File: src/rtl/apb_seq_pkg.sv
// Shared types for the APB burst sequencer: bridge data-select encoding,
// sequencer states and the burst length field.
package apb_seq_pkg;

    localparam int BEAT_LEN_W = 8;

    typedef enum logic [1:0] {
        FULLWORD = 2'd0,
        HALFWORD = 2'd1,
        BYTE     = 2'd2
    } dsel_type;

    typedef enum logic [1:0] {
        IDLE = 2'd0,
        LOAD = 2'd1,
        XFER = 2'd2,
        DONE = 2'd3
    } seq_state_t;

    typedef logic [BEAT_LEN_W-1:0] beat_len_t;

endpackage

File: src/rtl/apb_burst_sequencer.sv
// Command-driven burst sequencer feeding the master side of apb_bridge.
// Optional build macro APB_SEQ_ERR_ABORT_EN: end the burst after the first slverr beat.
//
// state | meaning
// IDLE  | waiting for a command, cmd_ready high
// LOAD  | write beat waiting for stream data, bus idle
// XFER  | beat on the bus, held until bridge ready
// DONE  | one-cycle done pulse, prefetch discarded
module apb_burst_sequencer
    import apb_seq_pkg::*;
#(
    parameter int ADDR_WIDTH = 32,
    parameter int DATA_WIDTH = 32,
    parameter int LEN_WIDTH  = BEAT_LEN_W
) (
    input  logic                  clk,
    input  logic                  rst_n,
    input  logic                  cmd_valid,
    output logic                  cmd_ready,
    input  logic                  cmd_wr,
    input  logic [1:0]            cmd_dsel,
    input  logic [ADDR_WIDTH-1:0] cmd_addr,
    input  logic [LEN_WIDTH-1:0]  cmd_len,
    input  logic                  wdata_valid,
    output logic                  wdata_ready,
    input  logic [DATA_WIDTH-1:0] wdata,
    output logic                  rdata_valid,
    output logic [DATA_WIDTH-1:0] rdata,
    output logic                  done,
    output logic                  err,
    output logic                  trnsfr,
    output logic                  wr,
    output logic [1:0]            dsel,
    output logic [ADDR_WIDTH-1:0] address,
    output logic [DATA_WIDTH-1:0] data_in,
    input  logic [DATA_WIDTH-1:0] data_out,
    input  logic                  ready,
    input  logic                  slverr
);

    seq_state_t            state;
    seq_state_t            state_nxt;
    logic [LEN_WIDTH-1:0]  beats_left;
    logic [DATA_WIDTH-1:0] pf_data;
    logic                  pf_full;
    logic                  accept;
    logic                  wd_fire;
    logic                  abort_err;
    logic                  last_beat;

`ifdef APB_SEQ_ERR_ABORT_EN
    assign abort_err = slverr;
`else
    assign abort_err = 1'b0;
`endif

    assign accept    = cmd_valid & cmd_ready;
    assign wd_fire   = wdata_valid & wdata_ready;
    assign last_beat = (beats_left == '0) | abort_err;

    always_ff @(posedge clk or negedge rst_n) begin
        if (!rst_n) state <= IDLE;
        else        state <= state_nxt;
    end

    always_comb begin
        state_nxt   = state;
        cmd_ready   = 1'b0;
        wdata_ready = 1'b0;
        trnsfr      = 1'b0;
        done        = 1'b0;
        case (state)
            IDLE: begin
                cmd_ready = 1'b1;
                if (cmd_valid) state_nxt = cmd_wr ? LOAD : XFER;
            end
            LOAD: begin
                wdata_ready = 1'b1;
                if (wdata_valid) state_nxt = XFER;
            end
            XFER: begin
                trnsfr      = 1'b1;
                wdata_ready = wr & ~pf_full;
                if (ready) begin
                    if (last_beat)
                        state_nxt = DONE;
                    // a word arriving with the completing beat goes straight to data_in
                    else if (wr && !pf_full && !wdata_valid)
                        state_nxt = LOAD;
                end
            end
            DONE: begin
                done      = 1'b1;
                state_nxt = IDLE;
            end
            default: state_nxt = IDLE;
        endcase
    end

    always_ff @(posedge clk or negedge rst_n) begin
        if (!rst_n) begin
            wr          <= 1'b0;
            dsel        <= 2'd0;
            address     <= '0;
            data_in     <= '0;
            beats_left  <= '0;
            pf_data     <= '0;
            pf_full     <= 1'b0;
            err         <= 1'b0;
            rdata       <= '0;
            rdata_valid <= 1'b0;
        end else begin
            rdata_valid <= 1'b0;
            case (state)
                IDLE: begin
                    if (accept) begin
                        wr         <= cmd_wr;
                        dsel       <= cmd_dsel;
                        address    <= cmd_addr;
                        beats_left <= cmd_len;
                        err        <= 1'b0;
                        pf_full    <= 1'b0;
                    end
                end
                LOAD: begin
                    if (wdata_valid) data_in <= wdata;
                end
                XFER: begin
                    if (ready) begin
                        err <= err | slverr;
                        if (!wr) begin
                            rdata       <= data_out;
                            rdata_valid <= 1'b1;
                        end
                        if (!last_beat) begin
                            address    <= address + ADDR_WIDTH'(1);
                            beats_left <= beats_left - LEN_WIDTH'(1);
                            if (wr && pf_full) begin
                                data_in <= pf_data;
                                pf_full <= 1'b0;
                            end else if (wd_fire) begin
                                data_in <= wdata;
                            end
                        end else if (wd_fire) begin
                            pf_data <= wdata;
                            pf_full <= 1'b1;
                        end
                    end else if (wd_fire) begin
                        pf_data <= wdata;
                        pf_full <= 1'b1;
                    end
                end
                DONE: begin
                    pf_full <= 1'b0;
                end
                default: ;
            endcase
        end
    end

endmodule

File: config.mk
export PLATFORM = ihp-sg13g2
export DESIGN_NAME = apb_burst_sequencer
export DESIGN_NICKNAME = d
export VERILOG_FILES = /design/src/rtl/apb_seq_pkg.sv /design/src/rtl/apb_burst_sequencer.sv
export SDC_FILE = /design/constraint.sdc
export NUM_CORES = 1
export LEC_CHECK = 0
export BUFFER_PORTS_ARGS = -buffer_cell sg13g2_buf_2
export CAP_MARGIN = 15
export CORE_UTILIZATION = 49
export CTS_BUF_LIST = sg13g2_buf_2
export CTS_CLUSTER_SIZE = 7
export DETAILED_ROUTE_END_ITERATION = 6
export PLACE_DENSITY = 0.9
export SYNTH_ARGS = -nofsm -noshare
export SYNTH_HDL_FRONTEND = slang
export SYNTH_SLANG_ARGS = --single-unit
File: constraint.sdc
create_clock -name clk -period 1.45 [get_ports clk]
set_clock_uncertainty 0.1 [all_clocks]
set_input_delay 0.435 -clock clk [delete_from_list [all_inputs] [get_ports clk]]
set_output_delay 0.435 -clock clk [all_outputs]
set_load 0.005 [all_outputs]
==> Yosys cells after proc, flatten, opt, wreduce, memory -nomap -nowiden <==
Index checks and enable logic that the tools add are counted.
{ "word_totals": {"ff_bits": 144, "latchBits": 0, "mem_bits_rw": 0, "mem_bits_ro": 0, "input_bits": 113, "output_inout_bits": 105, "word_cells": 88, "mem_count": 0} }
{ "classes": {"addsub": 2, "multipliers": 0, "n_div": 0, "magnitude_cmp": 0, "n_eq_ne": 12, "n_shift": 0, "n_mux": 39, "bitwise_logic": 6, "reduce_logical": 18} }
{ "op_table": {"columns": ["cell", "n"], "rows": [
  ["$mux W32", 11],
  ["$pmux W32 S2", 2],
  ["$add A32 B1 Y32 const B", 1],
  ["$mux W8", 3],
  ["$pmux W8 S2", 1],
  ["$mux W1", 12],
  ["$mux W2", 6],
  ["$ne A2 B2 Y1 const B", 5],
  ["$reduce_and A3 Y1", 3],
  ["$logic_not A8 Y1", 1],
  ["$pmux W2 S4", 1],
  ["$reduce_and A4 Y1", 2],
  ["$sub A8 B1 Y8 const B", 1],
  ["$ne A3 B3 Y1 const B", 2],
  ["$reduce_and A5 Y1", 1],
  ["$eq A2 B2 Y1 const B", 2],
  ["$ne A4 B4 Y1 const B", 1],
  ["$pmux W1 S2", 2],
  ["$reduce_and A2 Y1", 2],
  ["$reduce_bool A2 Y1", 2],
  ["$and A1 B1 Y1", 3],
  ["$logic_and A1 B1 Y1", 3],
  ["$pmux W1 S3", 1],
  ["$reduce_bool A3 Y1", 1],
  ["other kinds (6)", 8]
]} }

==> Longest topological paths before layout <==
Gate-level depths: netlist (run 1).
{ "depth": {"depth_word": 9, "mapped_depth": 10, "mapped_depth_nobuf": 6} }

==> Least setup slack after synthesis (run 1) <==
No wires, ideal clock.
{ "synth_path": {"kind": "register to register", "start": "register address[0]", "end": "register address[31]", "setup_time_ps": 129, "t_arrival_ps": 1220, "t_required_ps": 1221, "path_slack_ps": 1, "path_stages_with_launch": 9, "path_buffers": 3, "period_less_slack_ps": 1449, "path_cell_list": "dfrbpq_1 > buf_8 > nand4_1 > buf_4 > or4_1 > buf_2 > nor4_1 > mux2_1 > nor3_1"} }
{ "synth_between": {"elab_chain_len": 4} }
{ "synth_rtl": {"columns": ["item", "line_no", "rtl"], "rows": [
  ["start: declaration", "apb_burst_sequencer.sv:34", "output logic [ADDR_WIDTH-1:0] address,"],
  ["start signal: assignment", "apb_burst_sequencer.sv:119", "address <= cmd_addr;"],
  ["start signal: assignment", "apb_burst_sequencer.sv:136", "address <= address + ADDR_WIDTH'(1);"],
  ["$add A32 B1 Y32", "apb_burst_sequencer.sv:136", null],
  ["$mux W32", "apb_burst_sequencer.sv:135", "if (!last_beat) begin"],
  ["$mux W32", "apb_burst_sequencer.sv:129", "if (ready) begin"],
  ["$pmux W32 S2", "apb_burst_sequencer.sv:114", "case (state)"]
]} }
Every way passes these cells. The select of a mux whose other input is x is not followed.
A chain may end at the register's enable or synchronous reset.

==> Worst setup path in the final report (run 1) <==
{ "layout_path": {"start": "register state[0]", "end": "output wdata_ready"} }
{ "layout_between": {"elab_chain_len": 2, "elab_cells_between_ends": 3, "cone_classes": "eq/ne (2); mux (1)"} }
{ "layout_rtl": {"columns": ["item", "line_no", "rtl"], "rows": [
  ["start: declaration", "apb_burst_sequencer.sv:41", "seq_state_t state;"],
  ["start signal: assignment", "apb_burst_sequencer.sv:63", "else state <= state_nxt;"],
  ["$eq A2 B2 Y1 / $eq A2 B1 Y1 (equally long branches)", "apb_burst_sequencer.sv:72", "case (state)"],
  ["$pmux W1 S2 *", "apb_burst_sequencer.sv:72", null],
  ["end: declaration", "apb_burst_sequencer.sv:25", "output logic wdata_ready,"]
]} }
Mark *: on every way between the ends. The rest lies on a longest branch, timed or not.

==> impl_metrics.yaml, run 1 <==
floorplanning:
  ios: 218
  floorplan.die_area_um2: 39000
  die_h_um: 197
  dieWidth_um: 197
  num_tap_cells: 0
  coreArea_um2: 25700
  num_rows: 42
  start_util: 0.504
cts:
  clkLatencyLatePin_ps: 450
  cts.clk_slew.worst_paths_ps: 80
  cts.htree.levels: 5
  cts_tree: "built"
  cts-buffers-inserted: 49
  clock_sinks: 144
  postCtsHoldBufs: 0
  clk_path_buf_depth: 3
  cts_root_buf: "buf_2"
synthesis:
  synth_largest_area_cell: "dfrbpq_1"
  seq_area_frac_synth: 0.545
  syn_area_um2: 12900
  yosys-top-cells-area: "dfrbpq_1, mux2_1, o21ai_1, a21oi_1, nand3_1"
  ys_ff_latch: 144
  yosysMostFrequentCell: "dfrbpq_1"
  synthFlopType: "dfrbpq_1"
  avgSynthCellArea_um2: 21.0
  syn_nets: 729
  synthCells: 616
  ys_types: 33
  ys_warn_count: 1
  synthTopCellsByCount: "dfrbpq_1, mux2_1, o21ai_1"
  synth_top_area_frac: 0.545
power:
  combPwrFrac: 0.383
  p_int_mw: 12.4
  p_clk_frac: 0.102
  pwr-share-seq: 0.515
  power.static_leakage_nw: 675
  netSwitchingPower_mw: 4.65
  vdd_drop_max_uv: 10100
  p_sw_frac: 0.272
  power_density_nw_per_um2: 975
worst_setup_path:
  path_cells: "nand2b_1 > buf_8 > buf_8 > o21ai_1 > buf_2"
  worst_path_most_repeated_cell: "buf_8"
  startpoint_type: "register"
  cp_slowest_stage_delay_ps: 190
  cp-end-kind: "output port"
  critical_path_arrival_ps: 1180
  crit_fanout: 2
  crit_path_top_delay_cell: "dfrbpq_1"
  critical_path_class: "reg2out"
  required_ps: 920
sta:
  slew_headroom: 0.879
  rsz0062_at_grt: "yes"
  timing.setup.tns_ps: -4650
  drv_fanout: 1
  holdWs_ps: 74.0
  slew_viol_final: 0
  min_period_over_period: 1.18
  final_critical_path_setup_slack_ps: -264
  worst_slew_pin_slew_ps: 304
  final_hold_viol_count: 0
  fmax_mhz: 583
  finalSetupViolCount: 76
  finalCriticalPeriod_ps: 1710
placed_design:
  dp_hpwl_um: 24000
  finalWeightedCongestion: 0.571
  portBuffers: 217
  dp_worst_setup_slack_ps: -134
detailed_routing:
  first_iter_violations: 459
  drt-wirelength-per-cell_um: 31.0
  drt-pass1-iter-count: 6
  post-route-drc-count: 0
  avgViaCountPerCell: 6.23
  num_vias: 6408
  final_antenna_net_count: 0
  wirelength_um: 31900
cells_and_area:
  fin_nets: 1128
  area_growth_pct: 35.3
  n_antenna_cell: 0
  drive_gt1_frac: 0.397
  fillers: 1093
  fin_util: 0.682
worst_hold_path:
  hold_class: "in2reg"
status:
  outcome: "finished with violations"
  violations: "max-fanout violations, negative setup slack"
flow_run:
  maxCapViolCount: 0
global_route:
  antenna_found_initial: 0
  grt_pass1_vias: 6550
  grt_pass1_wl_um: 46800
  grt_max_degree: 17
  grt_use_total: 0.103
  grt-ovfl-total: 0
[layout by cell type, fill, tap and decap left out, types with 7 or more instances in the layout]
master    netlist  routed
buf_8           8      39
buf_16          4      13
buf_4           6      15
buf_1          21      68
a22oi_1        16      16
nor3_2          0       8
nor3_1         15       7
inv_1          22      38
buf_2           2     303
and2_1          8       7
and3_1         11      10
nand4_1        11      11
dfrbpq_1      144     136
a221oi_1        7       7
nor2_1         27      25
dfrbpq_2        0       8
nand2_1        17      17
nand2b_1        8       8
nand3_1        29      29
nor4_2          5       9
o21ai_1        50      50
a21oi_1        31      30
mux2_1        132     132
[worst max-delay path, delay by kind of cell, from the launching register on]
kind | cells | cell delay, ps
AO/OA/AOI/OAI | 1 | 140
flip-flops | 1 | 190
buffers and inverters | 3 | 310
AND/OR/NAND/NOR | 1 | 110
[final timing paths]
kind / startpoint / end / slack [ps] / cells past startpoint
max: state[0] / wdata_ready / -260 / 5
min: data_out[31] / rdata[31] / 70 / 2
max reg2reg: state[0] / pf_data[10] / -100 / 11
min reg2reg: err / err / 210 / 2
max in group asynchronous: rst_n / address[21] / 660 / 3
min in group asynchronous: rst_n / beats_left[4] / 190 / 1
[area by class of cell]
| type | count | area [um^2] | area share |
|---|---|---|---|
| clock buffer | 49 | 445 | 0.0254 |
| timing repair buffer | 389 | 4530 | 0.259 |
| sequential | 144 | 7070 | 0.404 |
| inverter | 23 | 138 | 0.00788 |
| clock inverter | 16 | 87.1 | 0.00498 |
| multi-input combinational | 408 | 5240 | 0.299 |
[cells by family (layout without fill, tap and decap cells)]
| kind of cell | Yosys count | after routing | synth area share |
|---|---|---|---|
| simple gates | 164 | 164 | 0.124 |
| flops | 144 | 144 | 0.545 |
| mux | 132 | 132 | 0.185 |
| compound gates | 112 | 112 | 0.0862 |
| buf+inv | 64 | 477 | 0.0592 |
[sequential cells by signal, summed over array words and instances (netlist names)]
signal and flops:
address 32, pf_full 1, pf_data 32, wr 1, rdata 32, rdata_valid 1
state 2, beats_left 8, err 1, dsel 2, data_in 32
[metrics by stage]
stage / area (um^2) / cells / total power, mW
2_1_floorplan: 12900 / 616 / 11.8
3_3_place_gp: 16000 / 941 / 14.2
3_5_place_dp: 16000 / 941 / 14.4
4_1_cts: 16700 / 1018 / 16.3
5_1_grt: 17500 / 1029 / 17.9
6_report: 17500 / 1029 / 17.1
[timing repair]
action                     4_1_cts  5_1_grt
setup buffers                   13       16
pin swaps                       15       29
gates cloned                     0        0
gates resized for setup         18      100
setup endpoints to repair       53      113
[power groups by stage]
stage               registers, mW  clock network (mW)  logic [mW]
floorplan                    8.78                   0        3.01
global placement             8.73                   0        5.43
detailed placement           8.81                   0        5.59
CTS                          8.73                1.72        5.80
global route                 8.92                1.93        7.04
finish                       8.79                1.73        6.54
[metal layers]
layer | global-route usage | part of all wire | vias to the layer above | wire [um]
Metal5 | 0 | 0.00075 | - | 24
Metal3 | 0.172 | 0.45 | 252 | 14500
Metal1 | - | - | 3169 | -
Metal4 | 0.000227 | 0.033 | 7 | 1070
Metal2 | 0.248 | 0.51 | 2980 | 16300
(Power assumes the default switching activity.)
==> inputs of run 2 (changes only) <==
--- a/config.mk
+++ b/config.mk
@@ -5,13 +5,14 @@
 export SDC_FILE = /design/constraint.sdc
 export NUM_CORES = 1
 export LEC_CHECK = 0
+export ABC_AREA = 1
 export BUFFER_PORTS_ARGS = -buffer_cell sg13g2_buf_2
 export CAP_MARGIN = 15
-export CORE_UTILIZATION = 49
+export CORE_UTILIZATION = 48
 export CTS_BUF_LIST = sg13g2_buf_2
 export CTS_CLUSTER_SIZE = 7
 export DETAILED_ROUTE_END_ITERATION = 6
-export PLACE_DENSITY = 0.9
+export PLACE_DENSITY = 0.89
 export SYNTH_ARGS = -nofsm -noshare
 export SYNTH_HDL_FRONTEND = slang
 export SYNTH_SLANG_ARGS = --single-unit
==> impl_metrics.yaml, run 2 <==
cts:
  clk_path_buf_depth: 3
  cts.htree.levels: 5
  cts.clk_slew.worst_paths_ps: 70
  clock_sinks: 144
  cts_root_buf: "buf_2"
  cts-buffers-inserted: 49
  clkLatencyLatePin_ps: 460
  cts_tree: "built"
worst_setup_path:
  critical_path_arrival_ps: 2680
  critical_path_class: "reg2reg"
  crit_fanout: 6
  timing.rr.start: "address[1]"
  worst_path_most_repeated_cell: "nor3_2"
  crit_family: "simple AND/OR/NAND/NOR gates"
  startpoint_type: "register"
  path_depth: 16
  path_cells: "nand2_2 > nor3_2 > nand4_1 > nor3_2 > nand4_1 > nor3_2 > nand4_1 > nor3_2 > nand3_1 > nor3_2 > nand3_1 > nor2_2 > nand2b_1 > nand2_2 > a21oi_2 > o21ai_1"
  r2r_slack_ps: -1020
  crit_start: "address[1]"
  reg2regPathDepth: 16
  cp_slowest_stage_delay_ps: 200
  crit_path_top_delay_cell: "dfrbpq_2"
  r2r_end: "address[29]"
  critPathCapture: "address[29]"
  required_ps: 1660
  cp.buffers_inverters: 0
  cp-end-kind: "register"
floorplanning:
  dieWidth_um: 195
  ios: 218
  floorplan.die_area_um2: 38100
  coreArea_um2: 24800
  start_util: 0.497
  num_rows: 41
  num_tap_cells: 0
  die_h_um: 195
sta:
  rsz0062_at_grt: "yes"
  worst_slew_pin_slew_ps: 239
  finalSetupViolCount: 109
  drv_fanout: 1
  slew_headroom: 0.905
  min_period_over_period: 1.70
  final_critical_path_setup_slack_ps: -1020
  finalCriticalPeriod_ps: 2470
  holdWs_ps: 58.0
  fmax_mhz: 406
  final_hold_viol_count: 0
  timing.setup.tns_ps: -28710
  slew_viol_final: 0
cells_and_area:
  final_cell_mix: "buf_2, buf_1, dfrbpq_1"
  final_common_cell: "buf_2"
  fin_nets: 1341
  drive_gt1_frac: 0.446
  final_cell_count_no_fill: 1242
  n_antenna_cell: 0
  area_growth_pct: 53.6
detailed_routing:
  avgViaCountPerCell: 5.95
  first_iter_violations: 679
  wirelength_um: 35800
  final_antenna_net_count: 0
  post-route-drc-count: 0
  drt-wirelength-per-cell_um: 28.9
  drt-pass1-iter-count: 5
  num_vias: 7386
synthesis:
  synthFlopType: "dfrbpq_1"
  yosysMostFrequentCell: "dfrbpq_1"
  ys_types: 27
  synth-compound-area-share: 0.161
  synth_xor_xnor_area_share: 0.00826
  yosys-top-cells-area: "dfrbpq_1, a21oi_1, nor2_1, o21ai_1, mux2_1"
  synth_largest_area_cell: "dfrbpq_1"
  avgSynthCellArea_um2: 16.5
  seq_area_frac_synth: 0.573
  ys_warn_count: 1
  synth_top_area_frac: 0.573
  syn_nets: 859
  synth_simple_gate_area_frac: 0.145
  synth_comb_area_leader: "compound AO/OA/AOI/OAI gates"
  ys_ff_latch: 144
  synthMuxAreaShare: 0.0501
  syn_area_um2: 12300
  synthTopCellsByCount: "dfrbpq_1, a21oi_1, nor2_1"
  synthCells: 746
status:
  outcome: "finished with violations"
  violations: "max-fanout violations, negative setup slack"
power:
  power.static_leakage_nw: 568
  power_density_nw_per_um2: 915
  vdd_drop_max_uv: 8090
flow_run:
  maxCapViolCount: 0
placed_design:
  dp_hpwl_um: 23200
  portBuffers: 217
  place_inst: 1083
  finalWeightedCongestion: 0.561
global_route:
  antenna_found_initial: 0
  grt_pass1_vias: 7214
  grt_use_total: 0.115
  grt-ovfl-total: 0
  grt_max_degree: 17
  grt_pass1_wl_um: 51000
worst_hold_path:
  hold_class: "in2reg"
-- run 2: worst min-delay path by stage --
stage / start / end / slack, ps / cells past startpoint
2_1_floorplan: beats_left[3] / beats_left[3] / 170 / 2
3_3_place_gp: pf_data[28] / pf_data[28] / 180 / 2
3_5_place_dp: pf_data[9] / pf_data[9] / 180 / 2
4_1_cts: cmd_valid / err / 30 / 2
5_1_grt: cmd_addr[10] / address[10] / -6 / 3
6_report: cmd_addr[10] / address[10] / 60 / 3
-- run 2: cell families after synthesis --
logic type	Yosys count
XOR/XNOR	7
buffers and inverters	125
multiplexers	34
flip-flops	144
AO/OA/AOI/OAI	211
AND/OR/NAND/NOR	225
-- run 2: per-layer routing --
metal	part of all wire	routed length [um]	vias to the layer above	global-route usage
Metal2	0.54	19500	3476	0.312
Metal4	0.086	3080	4	0.0126
Metal5	0.00047	17	-	0
Metal1	-	-	3548	-
Metal3	0.37	13300	358	0.156
-- run 2: final cells by class --
class                   instances  area, um^2
clock inverters                16        87.1
inverters                      83         486
clock buffers                  49         445
multi-input cells             477        5100
repair buffers                473        5720
fillers                       898        5860
flip-flops and latches        144        7070
-- run 2: per-stage QoR --
step	worst slack (ps)	total power, mW	instance area (um^2)	util
finish	-1020	17.3	18900	0.763
floorplan	-989	10.9	12500	-
global route	-1270	18.1	18900	0.763
detailed placement	-839	13.5	15600	0.631
global placement	-759	13.3	15600	0.630
CTS	-832	16.4	17900	0.724
-- run 2: power breakdown --
part	internal, mW	total (mW)	switching, mW
logic	3.69	6.87	3.17
clock network	0.699	1.75	1.05
registers	7.93	8.68	0.757
total	12.3	17.3	4.98
-- run 2: what timing repair did --
action	in CTS	in global routing
setup buffers	94	51
resized for setup	187	112
pin swaps	22	21
hold buffers	0	15
endpoints found under the setup margin	110	142
endpoints found under the hold margin	0	15
-- run 2: tightest hold or removal path, stage by stage --
cell     delay, ps
buf_2           60
nand2_1         40
a22oi_1         50
